### src/rtl/alu_ctrl_pkg.sv
// Shared definitions for the ALU command controller: FSM states, frame
// opcodes, the error response byte and the ALU function codes.
// ALU_CMD_CTRL_ERR_RESP_EN adds the TX_ERR state used for error responses.
package alu_ctrl_pkg;

  localparam logic [7:0] OPC_ALU_OPER  = 8'hCC;
  localparam logic [7:0] OPC_ALU_NOPER = 8'hDD;
  localparam logic [7:0] ERR_BYTE      = 8'hEE;

  localparam logic [3:0] FUN_ADD = 4'b0000;
  localparam logic [3:0] FUN_SUB = 4'b0001;
  localparam logic [3:0] FUN_MUL = 4'b0010;
  localparam logic [3:0] FUN_DIV = 4'b0011;
  localparam logic [3:0] FUN_AND = 4'b0100;
  localparam logic [3:0] FUN_OR  = 4'b0101;
  localparam logic [3:0] FUN_XOR = 4'b0110;

  typedef enum logic [3:0] {
    ST_IDLE,
    ST_GET_A,
    ST_GET_B,
    ST_GET_FUN,
    ST_ALU_REQ,
    ST_ALU_WAIT,
    ST_TX_LSB,
    ST_TX_MSB
`ifdef ALU_CMD_CTRL_ERR_RESP_EN
    ,
    ST_TX_ERR
`endif
  } state_t;

endpackage

### src/rtl/alu_cmd_tx_mux.sv
// Result register and LSB/MSB byte selector for the transmit side.
// Holds TX_VALID/TX_DATA until the downstream accepts each byte.
// ALU_CMD_CTRL_ERR_RESP_EN adds a single-byte error response load.
module alu_cmd_tx_mux
  import alu_ctrl_pkg::*;
#(
  parameter int unsigned DATA_WIDTH = 8
) (
  input  logic                      clk,
  input  logic                      rst_n,
  input  logic                      load_res,
`ifdef ALU_CMD_CTRL_ERR_RESP_EN
  input  logic                      load_err,
`endif
  input  logic [2*DATA_WIDTH-1:0]   res_in,
  input  logic                      tx_ready,
  output logic [DATA_WIDTH-1:0]     tx_data,
  output logic                      tx_valid
);

  logic [2*DATA_WIDTH-1:0] result;
  logic                    msb_sel;

  // Load a new response, then step LSB -> MSB -> done on each handshake.
  always_ff @(posedge clk or negedge rst_n) begin
    if (!rst_n) begin
      result   <= '0;
      msb_sel  <= 1'b0;
      tx_valid <= 1'b0;
    end else if (load_res) begin
      result   <= res_in;
      msb_sel  <= 1'b0;
      tx_valid <= 1'b1;
`ifdef ALU_CMD_CTRL_ERR_RESP_EN
    end else if (load_err) begin
      // Error byte goes in the upper half with msb_sel set, so it is sent
      // as a lone "last" byte through the same handshake path.
      result   <= {DATA_WIDTH'(ERR_BYTE), {DATA_WIDTH{1'b0}}};
      msb_sel  <= 1'b1;
      tx_valid <= 1'b1;
`endif
    end else if (tx_valid && tx_ready) begin
      if (msb_sel) begin
        tx_valid <= 1'b0;
      end else begin
        msb_sel <= 1'b1;
      end
    end
  end

  // Byte select straight from registered state.
  always_comb begin
    tx_data = msb_sel ? result[2*DATA_WIDTH-1:DATA_WIDTH] : result[DATA_WIDTH-1:0];
  end

endmodule

### src/rtl/alu_cmd_ctrl.sv
// Command-side ALU controller: parses CC/DD command frames from the RX byte
// stream, drives the ALU request, waits ALU_LAT cycles and returns the
// 2*DATA_WIDTH result LSB-first on the TX valid/ready stream.
// ALU_CMD_CTRL_ERR_RESP_EN: unknown opcodes answer with a single 8'hEE byte.
module alu_cmd_ctrl
  import alu_ctrl_pkg::*;
#(
  parameter int unsigned           DATA_WIDTH   = 8,
  parameter int unsigned           ALU_LAT      = 1,
  parameter logic [DATA_WIDTH-1:0] OP_ALU_OPER  = DATA_WIDTH'(OPC_ALU_OPER),
  parameter logic [DATA_WIDTH-1:0] OP_ALU_NOPER = DATA_WIDTH'(OPC_ALU_NOPER)
) (
  input  logic                    CLK,
  input  logic                    RST_n,
  input  logic [DATA_WIDTH-1:0]   RX_DATA,
  input  logic                    RX_VALID,
  output logic [DATA_WIDTH-1:0]   ALU_A,
  output logic [DATA_WIDTH-1:0]   ALU_B,
  output logic [3:0]              ALU_FUN,
  output logic                    ALU_EN,
  input  logic [2*DATA_WIDTH-1:0] ALU_OUT,
  output logic [DATA_WIDTH-1:0]   TX_DATA,
  output logic                    TX_VALID,
  input  logic                    TX_READY,
  output logic                    BUSY,
  output logic                    RX_DROP
);

  state_t     state;
  logic [2:0] lat_cnt;
  logic       tx_hs;
  logic       load_res;
`ifdef ALU_CMD_CTRL_ERR_RESP_EN
  logic       load_err;
`endif

  assign tx_hs = TX_VALID && TX_READY;
  assign BUSY  = (state != ST_IDLE);

  // Capture on the wait cycle where the count would step to zero, which
  // lands the capture ALU_LAT cycles after the ALU_EN cycle.
  assign load_res = (state == ST_ALU_WAIT) && (lat_cnt == 3'd1);

`ifdef ALU_CMD_CTRL_ERR_RESP_EN
  assign load_err = (state == ST_IDLE) && RX_VALID &&
                    (RX_DATA != OP_ALU_OPER) && (RX_DATA != OP_ALU_NOPER);
`endif

  // Bytes arriving while a command is executing or being returned are dropped.
  always_comb begin
    RX_DROP = 1'b0;
    if (RX_VALID) begin
      case (state)
        ST_ALU_REQ, ST_ALU_WAIT, ST_TX_LSB, ST_TX_MSB: RX_DROP = 1'b1;
`ifdef ALU_CMD_CTRL_ERR_RESP_EN
        ST_TX_ERR: RX_DROP = 1'b1;
`endif
        default: RX_DROP = 1'b0;
      endcase
    end
  end

  // Frame FSM with registered operand, function and enable outputs.
  always_ff @(posedge CLK or negedge RST_n) begin
    if (!RST_n) begin
      state   <= ST_IDLE;
      ALU_A   <= '0;
      ALU_B   <= '0;
      ALU_FUN <= '0;
      ALU_EN  <= 1'b0;
      lat_cnt <= '0;
    end else begin
      ALU_EN <= 1'b0;
      unique case (state)
        ST_IDLE: begin
          if (RX_VALID) begin
            if (RX_DATA == OP_ALU_OPER) begin
              state <= ST_GET_A;
            end else if (RX_DATA == OP_ALU_NOPER) begin
              state <= ST_GET_FUN;
`ifdef ALU_CMD_CTRL_ERR_RESP_EN
            end else begin
              state <= ST_TX_ERR;
`endif
            end
          end
        end
        ST_GET_A: begin
          if (RX_VALID) begin
            ALU_A <= RX_DATA;
            state <= ST_GET_B;
          end
        end
        ST_GET_B: begin
          if (RX_VALID) begin
            ALU_B <= RX_DATA;
            state <= ST_GET_FUN;
          end
        end
        ST_GET_FUN: begin
          if (RX_VALID) begin
            ALU_FUN <= RX_DATA[3:0];
            ALU_EN  <= 1'b1;
            state   <= ST_ALU_REQ;
          end
        end
        ST_ALU_REQ: begin
          lat_cnt <= 3'(ALU_LAT);
          state   <= ST_ALU_WAIT;
        end
        ST_ALU_WAIT: begin
          if (lat_cnt == 3'd1) begin
            state <= ST_TX_LSB;
          end else begin
            lat_cnt <= lat_cnt - 3'd1;
          end
        end
        ST_TX_LSB: begin
          if (tx_hs) state <= ST_TX_MSB;
        end
        ST_TX_MSB: begin
          if (tx_hs) state <= ST_IDLE;
        end
`ifdef ALU_CMD_CTRL_ERR_RESP_EN
        ST_TX_ERR: begin
          if (tx_hs) state <= ST_IDLE;
        end
`endif
        default: state <= ST_IDLE;
      endcase
    end
  end

  alu_cmd_tx_mux #(
    .DATA_WIDTH (DATA_WIDTH)
  ) u_tx_mux (
    .clk      (CLK),
    .rst_n    (RST_n),
    .load_res (load_res),
`ifdef ALU_CMD_CTRL_ERR_RESP_EN
    .load_err (load_err),
`endif
    .res_in   (ALU_OUT),
    .tx_ready (TX_READY),
    .tx_data  (TX_DATA),
    .tx_valid (TX_VALID)
  );

endmodule
### config.mk
export PLATFORM = asap7
export DESIGN_NAME = alu_cmd_ctrl
export DESIGN_NICKNAME = d
export VERILOG_FILES = /design/src/rtl/alu_ctrl_pkg.sv /design/src/rtl/alu_cmd_tx_mux.sv /design/src/rtl/alu_cmd_ctrl.sv
export SDC_FILE = /design/constraint.sdc
export NUM_CORES = 1
export LEC_CHECK = 0
export ABC_AREA = 0
export BUFFER_PORTS_ARGS = -buffer_cell BUFx3_ASAP7_75t_R
export CORE_AREA = 1.5 1.5 12 12.2
export CORNER = TC
export DETAILED_ROUTE_END_ITERATION = 16
export DIE_AREA = 0 0 13.5 13.7
export GPL_TIMING_DRIVEN = 0
export PLACE_DENSITY = 0.56
export SYNTH_ARGS = -nofsm -noshare
export SYNTH_HDL_FRONTEND = slang
export SYNTH_SLANG_ARGS = --single-unit
### constraint.sdc
# times in ps, capacitances in fF
create_clock -name CLK -period 440 [get_ports CLK]
set_input_delay 44 -clock CLK [delete_from_list [all_inputs] [get_ports CLK]]
set_output_delay 44 -clock CLK [all_outputs]
set_load 10 [all_outputs]
==> summary.log <==
qor: outcome.run_status completed
qor: yosys.yosys_register_bits 45
qor: timing.fin_crit 280.8 ps
qor: setup_path.r2r_start state[1]$_DFFE_PN0P_
qor: yosys.synth_ff_type DFFASRHQNx1
qor: finish.drive_gt1_share 39.89%
qor: yosys.yosys_warnings 1
qor: setup_path.reg2regPathDepth 5
qor: routing.drc 0
qor: routing.drt-wirelength-per-cell 1.587 um
qor: routing.num_vias 2,344
qor: floorplanning.dieArea 185.0 sq um
qor: yosys.synth-seq-area-share 53.23%
qor: hold_path.worstHoldStart TX_READY
qor: placed_design.hpwl 513.4 um
qor: global_route.grt_first_pass_wirelength 1.096 mm
qor: clocking.num_clock_sinks 45
qor: setup_path.reg2reg_slack 160 ps
qor: finish.final_common_cell BUFx3
qor: finish.layout.nets 378
qor: timing.rsz0062_at_grt no
qor: clocking.root_buffer_cell BUFx2
qor: pwr.ir_drop 6.178 mV
qor: timing.totalNegativeSetupSlack 0 ps
qor: clocking.htree_num_levels 2
qor: setup_path.timing.critical_path.to_type output pin
qor: floorplanning.floorplan.rows 39
qor: hold_path.hold_depth 3
qor: hold_path.min_to u_tx_mux.tx_valid$_DFFE_PN0P_
qor: placed_design.port-buffer-count 59
qor: setup_path.critical_path_required 396 ps
qor: placed_design.place.detailed.instances 397
qor: clocking.cts_tree done
qor: yosys.synthArstFlopShare 100.0%
qor: global_route.grt_max_degree 46
qor: finish.finalNonFillerCells 429
qor: timing.peak_freq 3561 MHz
qor: routing.post_drt_via_cell_ratio 5.464
qor: finish.layout.cells.most_common_list 62 x BUFx3, 45 x DFFASRHQNx1, 45 x TIEHIx1, 37 x NOR2x1, 34 x BUFx2
qor: routing.first_pass_iters 2
qor: yosys.post_synthesis_instance_total 216
qor: setup_path.cp_max_fo 10
qor: clocking.post-cts-setup-buffers 0
qor: setup_path.critPathArrivalTime 237 ps
qor: floorplanning.die_y 13.70 um
qor: finish.synthesis_to_finish_area_growth 36.90%
qor: clocking.clkLatencyLatePin 57 ps
qor: routing.route.layer.m2.wl 247 um
qor: yosys.yosysUniqueCellTypes 29
qor: floorplanning.total_core_area 110.3 sq um
qor: global_route.first_global_vias 2,303
qor: setup_path.regToRegEndpoint state[2]$_DFFE_PN0P_
qor: placed_design.gp_congestion 0.4961
qor: routing.wl_m3 354 um
qor: floorplanning.boundaryPins 60
qor: routing.drt_iter0_drc 52
qor: setup_path.critical_path_class reg2out
qor: clocking.cts_buffer_depth 2
qor: timing.timing.max_slew.rel_slack 58.18%
qor: yosys.postSynthAreaPerCell 0.1484 sq um
qor: timing.worst_slew_pin_slew 133.8 ps
qor: timing.timing.final.max_slew_violations 0
qor: pwr.power.static_leakage 29.41 nW
qor: global_route.grt_usage 4.636%
qor: timing.timing_hold_violations_final 0
qor: timing.timing.final.crit_share 63.82%
qor: timing.skew 6.106 ps
qor: floorplanning.floorplan.initialDensity 29.05%
qor: run.max_cap_violations 0
qor: clocking.cts-buffers-inserted 5
qor: clocking.clkSlewWorstSetupHoldPaths 41 ps
qor: yosys.synth.cell_area 32.05 sq um
qor: pwr.power_density 18,550 mW/mm^2
qor: floorplanning.die_width 13.50 um
qor: global_route.globalRoute.totalOverflow 0
qor: timing.setup-violations-final 0
qor: routing.drt_wl_total 681 um
qor: routing.m4_routed_wirelength 22 um
qor: hold_path.worst_hold_path_type in2reg
qor: routing.count_of_antenna_violating_nets_left_after_detailed_routing 0
qor: setup_path.critical_path.startpoint_type flip-flop
qor: finish.num_antenna_cells 0
per-stage QoR:
stage	power, mW	hold slack [ps]	util (%)	setup slack [ps]	area (sq um)
floorplan	0.6490	22.84	-	186.6	33.97
global placement	0.7535	66.44	37.54	171.8	41.41
detailed placement	0.7558	67.72	37.54	171.6	41.41
CTS	0.8206	0.05562	39.51	155.9	43.58
global route	0.8420	2.020	39.77	145.6	43.87
finish	0.8140	6.790	39.77	159.2	43.87
kinds of logic (layout without fill, tap and decap cells):
kind of cell | after synthesis | in the layout | share of synthesized area [%]
compound gates | 57 | 57 | 17.79
xor+xnor | 2 | 2 | 1.001
buf+inv | 45 | 136 | 8.599
flops | 45 | 45 | 53.23
other cells | 1 | 45 | 0.1365
simple gates | 66 | 66 | 19.24
worst max-delay path by stage:
stage                                             from                   end  slack [ps]  cells past startpoint
final                     u_tx_mux.msb_sel$_DFFE_PN0P_            TX_DATA[2]         159                      4
after floorplan                   state[1]$_DFFE_PN0P_  state[2]$_DFFE_PN0P_         187                      5
after detailed placement          state[1]$_DFFE_PN0P_  state[2]$_DFFE_PN0P_         172                      5
after global placement            state[1]$_DFFE_PN0P_  state[2]$_DFFE_PN0P_         172                      5
after CTS                 u_tx_mux.msb_sel$_DFFE_PN0P_            TX_DATA[2]         156                      4
after global routing      u_tx_mux.msb_sel$_DFFE_PN0P_            TX_DATA[2]         146                      4
cell usage after synthesis (3+ instances only):
master,number,area (sq um)
AND2x2,9,0.7873
AND3x1,3,0.2624
AND4x1,4,0.4082
AO21x1,26,2.274
AO21x2,11,1.123
AOI21x1,7,0.8165
BUFx2,5,0.3645
BUFx3,3,0.2624
DFFASRHQNx1,45,17.06
INVx1,31,1.356
NAND2x1,4,0.3499
NOR2x1,37,3.237
OA21x2,8,0.8165
OR3x1,3,0.2624
cell type report:
cell class	count	area [sq um]
timing repair buffer	83	6.911
tie	45	1.968
clock buffer	6	0.5686
multi-input combinational	125	12.19
fill	587	66.44
inverter	34	1.575
clock inverter	2	0.1458
tap	78	2.274
buffer	11	1.181
sequential	45	17.06
flip-flops by register name, indices dropped and copies added, names as in the netlist:
| name | flops |
|---|---|
| ALU_B | 8 |
| ALU_FUN | 4 |
| lat_cnt | 3 |
| ALU_EN | 1 |
| state | 3 |
| u_tx_mux.msb_sel | 1 |
| u_tx_mux.result | 16 |
| ALU_A | 8 |
| u_tx_mux.tx_valid | 1 |
critical path, cell delays in order, from the launching register on:
cell and delay [ps]:
DFFASRHQNx1 67, BUFx2 36, AND2x2 28, AOI21x1 13, BUFx3 34
routing by layer:
metal | share of wire (%) | up-vias | GRT usage, %
M4 | 3.2 | 60 | 0.9918
M3 | 52 | 96 | 9.529
M5 | 8.2 | 0 | 3.093
M1 | - | 912 | -
M6 | 0 | 0 | 0
M7 | 0 | - | 0
M2 | 36 | 1276 | 9.041
power breakdown:
group | total, mW | leakage [nW] | switching, mW | internal, mW
Clock | 0.0633 | 0.801 | 0.0403 | 0.0230
Sequential | 0.255 | 7.85 | 0.0473 | 0.207
Combinational | 0.496 | 20.8 | 0.302 | 0.194
what timing repair did:
item | 4_1_cts | 5_1_grt
resized for setup | 0 | 0
endpoints found under the hold margin | 28 | 13
hold buffers | 20 | 4
No activity file was read; power rests on OpenSTA's default activity.
